<file path="src/rtl/lfsr_pkg.sv">
// Shared constants and the Fibonacci tap table for the LFSR PRNG.
package lfsr_pkg;

    localparam int LFSR_MIN_BITS = 3;
    localparam int LFSR_MAX_BITS = 32;

    // Mask bit for a 1-indexed tap position (tap N is the MSB of an N-bit register).
    function automatic logic [31:0] f_tap_bit(int k);
        return 32'd1 << (k - 1);
    endfunction

    // XNOR-feedback taps for a maximal-length sequence of each supported width.
    function automatic logic [31:0] f_lfsr_taps(int n);
        logic [31:0] m;
        m = '0;
        case (n)
            3:  m = f_tap_bit(3)  | f_tap_bit(2);
            4:  m = f_tap_bit(4)  | f_tap_bit(3);
            5:  m = f_tap_bit(5)  | f_tap_bit(3);
            6:  m = f_tap_bit(6)  | f_tap_bit(5);
            7:  m = f_tap_bit(7)  | f_tap_bit(6);
            8:  m = f_tap_bit(8)  | f_tap_bit(6)  | f_tap_bit(5) | f_tap_bit(4);
            9:  m = f_tap_bit(9)  | f_tap_bit(5);
            10: m = f_tap_bit(10) | f_tap_bit(7);
            11: m = f_tap_bit(11) | f_tap_bit(9);
            12: m = f_tap_bit(12) | f_tap_bit(6)  | f_tap_bit(4) | f_tap_bit(1);
            13: m = f_tap_bit(13) | f_tap_bit(4)  | f_tap_bit(3) | f_tap_bit(1);
            14: m = f_tap_bit(14) | f_tap_bit(5)  | f_tap_bit(3) | f_tap_bit(1);
            15: m = f_tap_bit(15) | f_tap_bit(14);
            16: m = f_tap_bit(16) | f_tap_bit(15) | f_tap_bit(13) | f_tap_bit(4);
            17: m = f_tap_bit(17) | f_tap_bit(14);
            18: m = f_tap_bit(18) | f_tap_bit(11);
            19: m = f_tap_bit(19) | f_tap_bit(6)  | f_tap_bit(2) | f_tap_bit(1);
            20: m = f_tap_bit(20) | f_tap_bit(17);
            21: m = f_tap_bit(21) | f_tap_bit(19);
            22: m = f_tap_bit(22) | f_tap_bit(21);
            23: m = f_tap_bit(23) | f_tap_bit(18);
            24: m = f_tap_bit(24) | f_tap_bit(23) | f_tap_bit(22) | f_tap_bit(17);
            25: m = f_tap_bit(25) | f_tap_bit(22);
            26: m = f_tap_bit(26) | f_tap_bit(6)  | f_tap_bit(2) | f_tap_bit(1);
            27: m = f_tap_bit(27) | f_tap_bit(5)  | f_tap_bit(2) | f_tap_bit(1);
            28: m = f_tap_bit(28) | f_tap_bit(25);
            29: m = f_tap_bit(29) | f_tap_bit(27);
            30: m = f_tap_bit(30) | f_tap_bit(6)  | f_tap_bit(4) | f_tap_bit(1);
            31: m = f_tap_bit(31) | f_tap_bit(28);
            32: m = f_tap_bit(32) | f_tap_bit(22) | f_tap_bit(2) | f_tap_bit(1);
            default: m = '0;
        endcase
        return m;
    endfunction

endpackage

</file>
<file path="src/rtl/lfsr_prng.sv">
// Fibonacci XNOR LFSR: one maximal-length step per enabled clock, reseedable,
// with a combinational match flag against the presented seed.
module lfsr_prng
    import lfsr_pkg::*;
#(
    parameter int NUM_BITS = 8
) (
    input  logic                i_Clk,
    input  logic                i_Rst_L,
    input  logic                i_Enable,
    input  logic                i_Seed_DV,
    input  logic [NUM_BITS-1:0] i_Seed_Data,
    output logic [NUM_BITS-1:0] o_LFSR_Data,
    output logic                o_LFSR_Done
);

    if (NUM_BITS < LFSR_MIN_BITS || NUM_BITS > LFSR_MAX_BITS) begin : g_bad_width
        $error("lfsr_prng: NUM_BITS=%0d outside %0d..%0d", NUM_BITS, LFSR_MIN_BITS, LFSR_MAX_BITS);
    end

    localparam logic [NUM_BITS-1:0] TAP_MASK = NUM_BITS'(f_lfsr_taps(NUM_BITS));

    logic [NUM_BITS-1:0] r_LFSR;
    logic                w_feedback;

    // XNOR feedback makes all-ones the lock-up state, so all-zero is a legal start.
    assign w_feedback = ~^(r_LFSR & TAP_MASK);

    // Reset beats seed load, seed load beats stepping; otherwise hold.
    always_ff @(posedge i_Clk) begin
        if (!i_Rst_L) begin
            r_LFSR <= '0;
        end else if (i_Seed_DV) begin
            r_LFSR <= i_Seed_Data;
        end else if (i_Enable) begin
            r_LFSR <= {r_LFSR[NUM_BITS-2:0], w_feedback};
        end
    end

    assign o_LFSR_Data = r_LFSR;
    assign o_LFSR_Done = (r_LFSR == i_Seed_Data);

endmodule

</file>
<file path="config.mk">
export PLATFORM = ihp-sg13g2
export DESIGN_NAME = lfsr_prng
export DESIGN_NICKNAME = d
export VERILOG_FILES = /design/src/rtl/lfsr_pkg.sv /design/src/rtl/lfsr_prng.sv
export SDC_FILE = /design/constraint.sdc
export NUM_CORES = 1
export LEC_CHECK = 0
export ABC_AREA = 1
export ABC_CLOCK_PERIOD_IN_PS = 1500
export BUFFER_PORTS_ARGS = -buffer_cell sg13g2_buf_2
export CAP_MARGIN = 10
export CORE_AREA = 25 25 88 91
export CTS_BUF_LIST = sg13g2_buf_4
export DETAILED_ROUTE_END_ITERATION = 8
export DIE_AREA = 0 0 113 116
export GPL_TIMING_DRIVEN = 0
export PLACE_DENSITY = 0.45
export SETUP_SLACK_MARGIN = 0.5
export SLEW_MARGIN = 20
export SYNTH_ARGS = -nofsm -noshare
export SYNTH_HDL_FRONTEND = slang
export SYNTH_SLANG_ARGS = --single-unit
</file>
<file path="constraint.sdc">
create_clock -name i_Clk -period 1.5 [get_ports i_Clk]
set_clock_uncertainty 0.15 [all_clocks]
set_input_delay 0.3 -clock i_Clk [delete_from_list [all_inputs] [get_ports i_Clk]]
set_output_delay 0.3 -clock i_Clk [all_outputs]
set_load 0.02 [all_outputs]
</file>
==> summary.txt, run 1 <==
Vias = 497
DRC errors left = 0
crit path kind = in2out
P_leak = 168 nW
# fillers = 278
setup_tns = 0 ns
Top Metal Used = Metal4
critical-path cell with the highest stage delay = nand4_1
fin crit period = 1.27 ns
Gate power share = 19.8%
multi-input logic area = 472 um^2
Tapcells = 0
worst r2r src = o_LFSR_Data[7]$_SDFFE_PN0P_
status = finished, final reports clean
count of state elements after synthesis = 8
count of cell types in the netlist = 17
CTS root buf = buf_4
startpoint class of the critical path = input port
clk sinks = 8
fin cells = 96
period utilisation layout = 84.4%
Critical Path End Type = output port
hold path endpoint = o_LFSR_Data[3]$_SDFFE_PN0P_
Syn-to-layout area delta = 57.5%
GP Congestion = 0.491
Initial Utilization = 22.8%
synth warn = 1
Highest Clock Rate = 789 MHz
CORE AREA = 4010 um^2
CP Max Fanout = 2
HPWL Detailed = 1.74 mm
maximum vdd drop = 4.91 mV
RSZ-0062 raised after global routing = yes
max cap viols = 0
Final Hold Fails = 0
Overall Global Routing Usage = 2.51%
sw power = 0.105 mW
post-synthesis cell area = 914 um^2
grt total ovfl = 0
drt pass-1 iters = 4
Reg power frac = 57.3%
worst relative slew slack = 93.1%
DRT iter0 DRCs = 27
Skew-Pair Late Insertion Delay = 0.16 ns
number of global-route vias before repair = 526
max reg flops = 8
first-pass GRT wire length = 3.51 mm
DRT Wirelength = 2.30 mm
largest net degree at the start of global routing = 9
Worst Max-Slew Pin Slew = 0.172 ns
clock tree from TritonCTS = done
cell mode on critical path = buf_2
IO buf count = 19
WP data required = 1.05 ns
ANT nets after route = 0
Switching Share = 19.0%
max-fanout violation count = 0
hold buffer count at CTS = 0
DR WL/cell = 23.9 um
Post-Syn Area per Cell = 16.9 um^2
PD cells = 381 nW/um^2
TritonCTS Buffers = 3
wl on Metal2 = 1.23 mm
synth top area cells = dfrbpq_1 (43%), xnor2_1 (14%), a22oi_1 (8.3%)
placed cells = 81
routed wl Metal3 = 1.04 mm
share of post-route cells with drive strength above 1 = 43.8%
CP arrival = 0.82 ns
hold_ws = 0.182 ns
critical path cell sequence = buf_2 > xnor2_1 > nand4_1 > nor3_2 > buf_2
die width = 113 um
clock-pin slew on the worst setup and hold paths = 0.04 ns
register area = 406 um^2
H-tree levels = 1
Yosys top cell area share = 42.9%
Critical R2R Capture = o_LFSR_Data[0]$_SDFFE_PN0P_
maximum buffer depth of the clock tree = 2
row cnt = 17
flop2flop setup slack = 0.59 ns
fin. max-slew vios = 0
Die H = 116 um
Internal = 0.444 mW
Final Power = 0.549 mW
FF-to-FF path depth = 6
Setup Viol. Count Final = 0
Vias/cell = 5.18
Critical Path Max Stage Delay = 0.16 ns
power share of the clock group = 22.9%
hold path cells = 3
hold_sp = i_Seed_Data[3]
Synth area leader = dfrbpq_1
initial antenna violation count = 0
Nets = 109
Metal4 WL post-DR = 28 um
# IOs = 21
Hold Crit Class = in2reg
gate count of the mapped netlist = 54
post-synthesis sequential area ratio = 42.9%
antenna fix cells = 0
die area = 13,100 um^2
how the worst max path moves through the flow:
| stage | start | endpoint | slack [ns] | cells past startpoint |
|---|---|---|---|---|
| after floorplan | o_LFSR_Data[7]$_SDFFE_PN0P_ | o_LFSR_Done | 0.37 | 3 |
| after global placement | i_Seed_Data[5] | o_LFSR_Done | 0.20 | 5 |
| after detailed placement | i_Seed_Data[5] | o_LFSR_Done | 0.22 | 5 |
| after CTS | o_LFSR_Data[5]$_SDFFE_PN0P_ | o_LFSR_Done | 0.19 | 4 |
| after global routing | o_LFSR_Data[5]$_SDFFE_PN0P_ | o_LFSR_Done | 0.17 | 4 |
| final | i_Seed_Data[7] | o_LFSR_Done | 0.23 | 5 |
cell type report:
| type | instances | area share, % |
|---|---|---|
| multi-input combinational | 43 | 32.7 |
| sequential | 8 | 28.2 |
| timing repair buffer | 31 | 28.1 |
| tie | 8 | 4.03 |
| buffer | 1 | 3.15 |
| clock buffer | 3 | 3.02 |
| clock inverter | 1 | 0.378 |
| inverter | 1 | 0.378 |
per-stage QoR:
stage / worst slack, ns / area [um^2] / utilization, %
final: 0.233 / 1440 / 35.9
after global routing: 0.174 / 1440 / 35.9
after CTS: 0.190 / 1320 / 33.0
after detailed placement: 0.216 / 1150 / 28.8
after global placement: 0.205 / 1150 / 28.6
after floorplan: 0.375 / 974 / -
cell usage after synthesis:
library cell  n
inv_1         1
tiehi         1
nor2_1        1
dfrbpq_1      8
nor3_1        1
nand4_1       1
a22oi_1       7
and2_1        1
a221oi_1      1
nor2b_2       1
a21oi_1       7
nand2_1       8
nand3_1       2
xor2_1        3
nor2_2        1
xnor2_1       9
buf_16        1
critical path, delay by kind of cell:
kind / cells / cell delay (ns)
xor+xnor: 1 / 0.09
buf+inv: 2 / 0.18
simple gates: 2 / 0.25
power by group through the flow:
stage / clock, mW / sequential (mW) / combinational (mW)
after floorplan: 0 / 0.322 / 0.0401
after global placement: 0 / 0.318 / 0.0755
after detailed placement: 0 / 0.318 / 0.0754
after CTS: 0.132 / 0.313 / 0.0929
after global routing: 0.143 / 0.315 / 0.118
final: 0.126 / 0.314 / 0.109
cell usage in the layout, fill, tap and decap left out:
| master | netlist | layout |
|---|---|---|
| a22oi_1 | 7 | 7 |
| buf_1 | 0 | 4 |
| nor2b_2 | 1 | 1 |
| buf_2 | 0 | 18 |
| xnor2_1 | 9 | 9 |
| nor2_1 | 1 | 1 |
| and2_1 | 1 | 1 |
| nor3_2 | 0 | 1 |
| tiehi | 1 | 8 |
| a21oi_1 | 7 | 7 |
| nor2_2 | 1 | 1 |
| xor2_1 | 3 | 3 |
| a221oi_1 | 1 | 1 |
| nand3_1 | 2 | 2 |
| buf_8 | 0 | 9 |
| buf_4 | 0 | 3 |
| inv_1 | 1 | 2 |
| nand2_1 | 8 | 8 |
| nand4_1 | 1 | 1 |
| dfrbpq_2 | 0 | 8 |
| buf_16 | 1 | 1 |
repair_timing:
action / 4_1_cts / 5_1_grt
resized for setup: 8 / 13
setup endpoints to repair: 11 / 14
pin swaps: 5 / 4
setup buffers: 7 / 4
layer usage:
metal	up-vias	global-route usage [%]
Metal2	218	6.26
Metal3	6	4.00
Metal5	-	0
Metal1	273	-
Metal4	0	0
kinds of logic (layout without fill, tap and decap cells):
kind of cell | count (synthesis) | after routing | share of synthesized area (%)
xor+xnor | 12 | 12 | 19.1
other cells | 1 | 8 | 0.794
buf+inv | 2 | 37 | 5.56
flops | 8 | 8 | 42.9
compound gates | 15 | 15 | 16.8
simple gates | 16 | 16 | 14.9
No activity file was read; power rests on OpenSTA's default activity.
==> run 2, diff against run 1 <==
--- a/config.mk
+++ b/config.mk
@@ -6,7 +6,7 @@
 export NUM_CORES = 1
 export LEC_CHECK = 0
 export ABC_AREA = 1
-export ABC_CLOCK_PERIOD_IN_PS = 1500
+export ABC_CLOCK_PERIOD_IN_PS = 1300
 export BUFFER_PORTS_ARGS = -buffer_cell sg13g2_buf_2
 export CAP_MARGIN = 10
 export CORE_AREA = 25 25 88 91
==> constraint.sdc (replaced) <==
create_clock -name i_Clk -period 1.3 [get_ports i_Clk]
set_clock_uncertainty 0.15 [all_clocks]
set_input_delay 0.26 -clock i_Clk [delete_from_list [all_inputs] [get_ports i_Clk]]
set_output_delay 0.26 -clock i_Clk [all_outputs]
set_load 0.02 [all_outputs]
==> summary.txt, run 2 (synthesis results as in run 1) <==
status = finished, final reports clean (unchanged)
share of post-route cells with drive strength above 1 = 47.5% (was 43.8%)
Vias = 501 (was 497)
startpoint class of the critical path = flip-flop (was input port)
power share of the clock group = 21.6% (was 22.9%)
drt pass-1 iters = 4 (unchanged)
Highest Clock Rate = 813 MHz
H-tree levels = 1 (unchanged)
commonest non-fill, non-tap cell in the layout = buf_2 (unchanged)
Gate power share = 26.1% (was 19.8%)
Initial Utilization = 22.8% (unchanged)
Skew-Pair Late Insertion Delay = 0.17 ns (was 0.16 ns)
P_leak = 160 nW (was 168 nW)
fin util = 44.1% (was 35.9%)
fin. max-slew vios = 0 (unchanged)
Nets = 112 (was 109)
CP arrival = 0.82 ns (about the same)
maximum buffer depth of the clock tree = 2 (unchanged)
CTS root buf = buf_4 (unchanged)
Metal4 WL post-DR = 18 um (was 28 um)
clock tree from TritonCTS = done (unchanged)
Syn-to-layout area delta = 93.3% (was 57.5%)
# IOs = 21 (unchanged)
sw power = 0.135 mW (was 0.105 mW)
DRT iter0 DRCs = 32 (was 27)
DP Worst Slack = 0.0882 ns (was 0.216 ns)
DRC errors left = 0 (unchanged)
crit path kind = reg2out (was in2out)
Reg power frac = 52.3% (was 57.3%)
ANT nets after route = 0 (unchanged)
Overall Global Routing Usage = 2.61% (was 2.51%)
RSZ-0062 raised after global routing = yes (unchanged)
Hold Crit Class = in2reg (unchanged)
max-fanout violation count = 0 (unchanged)
number of global-route vias before repair = 529 (was 526)
PD cells = 393 nW/um^2 (was 381 nW/um^2)
Worst Max-Slew Pin Slew = 0.194 ns (was 0.172 ns)
clock-pin slew on the worst setup and hold paths = 0.04 ns (about the same)
Switching Share = 19.5% (was 19.0%)
antenna fix cells = 0 (unchanged)
CORE AREA = 4010 um^2 (unchanged)
Placed Area = 1160 um^2 (was 1150 um^2)
grt total ovfl = 0 (unchanged)
maximum vdd drop = 3.92 mV (was 4.91 mV)
Setup Viol. Count Final = 0 (unchanged)
die area = 13,100 um^2 (unchanged)
Die H = 116 um (unchanged)
worst relative slew slack = 92.3% (was 93.1%)
CP Max Fanout = 2 (unchanged)
Final Hold Fails = 0 (unchanged)
GP Congestion = 0.498 (was 0.491)
setup_tns = 0 ns (unchanged)
initial antenna violation count = 0 (unchanged)
max reg flops = 8 (unchanged)
row cnt = 17 (unchanged)
IO buf count = 19 (unchanged)
DRT Wirelength = 2.44 mm (was 2.30 mm)
commonest cells after routing, fill and taps aside = buf_2 (13), xnor2_1 (9), buf_16 (9), buf_8 (9) (was buf_2 (18), xnor2_1 (9), buf_8 (9))
die width = 113 um (unchanged)
routed wl Metal3 = 1.00 mm (was 1.04 mm)
Internal = 0.559 mW (was 0.444 mW)
fin crit period = 1.23 ns
Critical Path End Type = output port (unchanged)
period utilisation layout = 94.6%
clk sinks = 8 (unchanged)
largest net degree at the start of global routing = 9 (unchanged)
hold_ws = 0.139 ns (was 0.182 ns)
first-pass GRT wire length = 3.56 mm (was 3.51 mm)
wl on Metal2 = 1.42 mm (was 1.23 mm)
Tapcells = 0 (unchanged)
Final Cell Area = 1770 um^2 (was 1440 um^2)
hold buffer count at CTS = 0 (unchanged)
TritonCTS Buffers = 3 (unchanged)
WP data required = 0.89 ns (was 1.05 ns)
Vias/cell = 5.06 (was 5.18)
max cap viols = 0 (unchanged)
DR WL/cell = 24.7 um (was 23.9 um)
setup ws final = 0.0704 ns (was 0.233 ns)
run 2: power by group through the flow:
stage | Combinational [mW] | Clock [mW] | Sequential, mW
after floorplan | 0.0464 | 0 | 0.374
after global placement | 0.0874 | 0 | 0.369
after detailed placement | 0.0886 | 0 | 0.369
after CTS | 0.132 | 0.154 | 0.362
after global routing | 0.193 | 0.168 | 0.364
final | 0.182 | 0.150 | 0.363
run 2: final cells by class:
cell class / count / area (um^2)
multi-input cells: 43 / 481
inverters: 1 / 5.44
tie cells: 8 / 58.1
repair buffers: 34 / 722
flip-flops and latches: 8 / 406
clock buffers: 3 / 43.5
plain buffers: 1 / 45.4
clock inverters: 1 / 5.44
fillers: 249 / 2240
run 2: worst paths after layout:
| path | startpoint | to | slack (ns) | cells past startpoint |
|---|---|---|---|---|
| worst max-delay path | o_LFSR_Data[0]$_SDFFE_PN0P_ | o_LFSR_Done | 0.07 | 4 |
| worst min register to register | o_LFSR_Data[4]$_SDFFE_PN0P_ | o_LFSR_Data[5]$_SDFFE_PN0P_ | 0.21 | 2 |
| worst max register to register | o_LFSR_Data[3]$_SDFFE_PN0P_ | o_LFSR_Data[0]$_SDFFE_PN0P_ | 0.38 | 6 |
| worst min-delay path | i_Seed_Data[3] | o_LFSR_Data[3]$_SDFFE_PN0P_ | 0.14 | 3 |
run 2: what timing repair did:
| action | in CTS | in global routing |
|---|---|---|
| resized for setup | 22 | 21 |
| pin swaps | 8 | 6 |
| setup endpoints to repair | 17 | 17 |
| setup buffers | 9 | 5 |
run 2: layer usage:
layer / global-route usage (%) / up-vias / share of wire (%)
Metal1: - / 284 / -
Metal2: 6.93 / 214 / 58
Metal3: 3.81 / 3 / 41
Metal4: 0 / 0 / 0.74
Metal5: 0 / - / 0
run 2: through the flow:
step	std cells	power, mW
after floorplan	61	0.421
after global placement	80	0.456
after detailed placement	81	0.458
after CTS	94	0.647
after global routing	99	0.725
final	99	0.694
run 2: critical path: stages (launching register included):
cell	delay (ns)
dfrbpq_2	0.20
xnor2_1	0.09
nand4_1	0.15
nor3_2	0.09
buf_2	0.12
==> run 3, diff against run 2 <==
--- a/config.mk
+++ b/config.mk
@@ -15,6 +15,7 @@
 export DIE_AREA = 0 0 113 116
 export GPL_TIMING_DRIVEN = 0
 export PLACE_DENSITY = 0.45
+export REMOVE_ABC_BUFFERS = 1
 export SETUP_SLACK_MARGIN = 0.5
 export SLEW_MARGIN = 20
 export SYNTH_ARGS = -nofsm -noshare
==> summary.txt, run 3 (synthesis results as in run 1) <==
FF-to-FF path depth = 6 (unchanged)
IO buf count = 20 (was 19)
clock tree from TritonCTS = done (unchanged)
# IOs = 21 (unchanged)
drt pass-1 iters = 4 (unchanged)
antenna fix cells = 0 (unchanged)
hold path endpoint = o_LFSR_Data[3]$_SDFFE_PN0P_ (unchanged)
crit path kind = reg2out (unchanged)
HPWL Detailed = 1.71 mm
TritonCTS Buffers = 3 (unchanged)
worst relative slew slack = 92.5% (was 92.3%)
largest net degree at the start of global routing = 9 (unchanged)
commonest non-fill, non-tap cell in the layout = buf_8 (was buf_2)
Critical Path Max Stage Delay = 0.20 ns (about the same)
Switching Share = 19.3% (was 19.5%)
period utilisation layout = 95.3% (was 94.6%)
Worst Max-Slew Pin Slew = 0.187 ns (was 0.194 ns)
Die H = 116 um (unchanged)
DRT Wirelength = 2.44 mm (unchanged)
clk sinks = 8 (unchanged)
Syn-to-layout area delta = 78.4% (was 93.3%)
maximum buffer depth of the clock tree = 2 (unchanged)
setup_tns = 0 ns (unchanged)
die area = 13,100 um^2 (unchanged)
Vias/cell = 4.84 (was 5.06)
Placed Area = 1110 um^2 (was 1160 um^2)
Worst Path Buf+Inv = 1 (unchanged)
DRT iter0 DRCs = 16 (was 32)
Reg power frac = 54.9% (was 52.3%)
Critical Path End Type = output port (unchanged)
fin. max-slew vios = 0 (unchanged)
Critical R2R Capture = o_LFSR_Data[0]$_SDFFE_PN0P_ (unchanged)
Highest Clock Rate = 807 MHz (was 813 MHz)
DP Worst Slack = 0.0759 ns (was 0.0882 ns)
worst r2r src = o_LFSR_Data[7]$_SDFFE_PN0P_ (was o_LFSR_Data[3]$_SDFFE_PN0P_)
CORE AREA = 4010 um^2 (unchanged)
clock-pin slew on the worst setup and hold paths = 0.04 ns (about the same)
CP Max Fanout = 2 (unchanged)
family with the most delay on the worst path = simple AND/OR/NAND/NOR gates (unchanged)
ANT nets after route = 0 (unchanged)
power share of the clock group = 21.5% (was 21.6%)
grt total ovfl = 0 (unchanged)
Setup Viol. Count Final = 0 (unchanged)
number of global-route vias before repair = 553 (was 529)
GP Congestion = 0.472 (was 0.498)
hold path cells = 3 (unchanged)
# fillers = 268 (was 249)
H-tree levels = 1 (unchanged)
max cap viols = 0 (unchanged)
Final Power = 0.664 mW (was 0.694 mW)
critical-path cell with the highest stage delay = dfrbpq_2 (unchanged)
DRC errors left = 0 (unchanged)
Gate power share = 23.6% (was 26.1%)
Final Hold Fails = 0 (unchanged)
DR WL/cell = 24.2 um (was 24.7 um)
Hold Crit Class = in2reg (unchanged)
WP data required = 0.89 ns (about the same)
fin crit period = 1.24 ns (was 1.23 ns)
max-fanout violation count = 0 (unchanged)
critical path cell sequence = xnor2_1 > nand4_1 > nor3_2 > buf_2 (unchanged)
initial antenna violation count = 0 (unchanged)
first-pass GRT wire length = 3.70 mm (was 3.56 mm)
flop2flop setup slack = 0.38 ns (about the same)
Skew-Pair Late Insertion Delay = 0.16 ns (was 0.17 ns)
die width = 113 um (unchanged)
setup ws final = 0.0615 ns (was 0.0704 ns)
Vias = 489 (was 501)
P_leak = 162 nW (was 160 nW)
Tapcells = 0 (unchanged)
PD cells = 407 nW/um^2 (was 393 nW/um^2)
share of post-route cells with drive strength above 1 = 46.5% (was 47.5%)
Initial Utilization = 22.8% (unchanged)
maximum vdd drop = 2.91 mV (was 3.92 mV)
CP arrival = 0.83 ns (was 0.82 ns)
status = finished, final reports clean (unchanged)
max reg flops = 8 (unchanged)
sw power = 0.128 mW (was 0.135 mW)
commonest cells after routing, fill and taps aside = buf_8 (16), buf_2 (13), xnor2_1 (9), dfrbpq_2 (8), tiehi (8) (was buf_2 (13), xnor2_1 (9), buf_16 (9), buf_8 (9))
Internal = 0.536 mW (was 0.559 mW)
Nets = 115 (was 112)
startpoint class of the critical path = flip-flop (unchanged)
row cnt = 17 (unchanged)
Final Cell Area = 1630 um^2 (was 1770 um^2)
hold buffer count at CTS = 0 (unchanged)
RSZ-0062 raised after global routing = yes (unchanged)
CTS root buf = buf_4 (unchanged)
hold_sp = i_Seed_Data[3] (unchanged)
Overall Global Routing Usage = 2.70% (was 2.61%)
[run 3: how the worst max path moves through the flow]
stage                                 from     endpoint  slack (ns)  cells past startpoint
2_1_floorplan  o_LFSR_Data[5]$_SDFFE_PN0P_  o_LFSR_Done        0.13                      3
3_3_place_gp                i_Seed_Data[5]  o_LFSR_Done        0.08                      5
3_5_place_dp                i_Seed_Data[7]  o_LFSR_Done        0.08                      5
4_1_cts        o_LFSR_Data[0]$_SDFFE_PN0P_  o_LFSR_Done        0.02                      4
5_1_grt        o_LFSR_Data[1]$_SDFFE_PN0P_  o_LFSR_Done       0.004                      4
6_report       o_LFSR_Data[5]$_SDFFE_PN0P_  o_LFSR_Done        0.06                      4
[run 3: layout make-up]
cell class	instances	area (um^2)	share of cell area (%)
Clock buffer	3	43.5	2.67
Timing Repair Buffer	38	637	39.0
Inverter	1	5.44	0.334
Tie cell	8	58.1	3.56
Sequential cell	8	406	24.9
Multi-Input combinational cell	43	481	29.5
[run 3: per-layer routing]
metal,track usage [%],wire (um),up-vias
Metal5,0,0,-
Metal4,0,2,0
Metal3,3.78,945,2
Metal2,7.38,1490,203
Metal1,-,-,284
[run 3: worst register-to-register path: cells and delay by family, from the launching register on]
| family | cells | stage delay (ns) |
|---|---|---|
| AO/OA/AOI/OAI | 1 | 0.08 |
| AND/OR/NAND/NOR | 2 | 0.14 |
| XOR/XNOR | 1 | 0.09 |
| buffers and inverters | 2 | 0.16 |
| flip-flops | 1 | 0.19 |
[run 3: metrics by stage]
stage          util (%)  cells  hold slack (ns)
4_1_cts            36.7     94            0.131
3_5_place_dp       27.6     81            0.185
6_report           40.7    101            0.138
5_1_grt            40.7    101            0.141
3_3_place_gp       27.5     80            0.186
2_1_floorplan         -     60            0.218
[run 3: timing repair]
item	4_1_cts	5_1_grt
gates resized for setup	29	13
setup buffers	10	7
endpoints found under the hold margin	0	0
endpoints found under the setup margin	17	15
pin swaps	5	4
[run 3: power groups by stage]
stage	sequential (mW)	clock, mW	combinational (mW)
after floorplan	0.371	0	0.0379
after global placement	0.366	0	0.0807
after detailed placement	0.366	0	0.0824
after CTS	0.365	0.148	0.131
after global routing	0.365	0.164	0.170
final	0.364	0.143	0.157
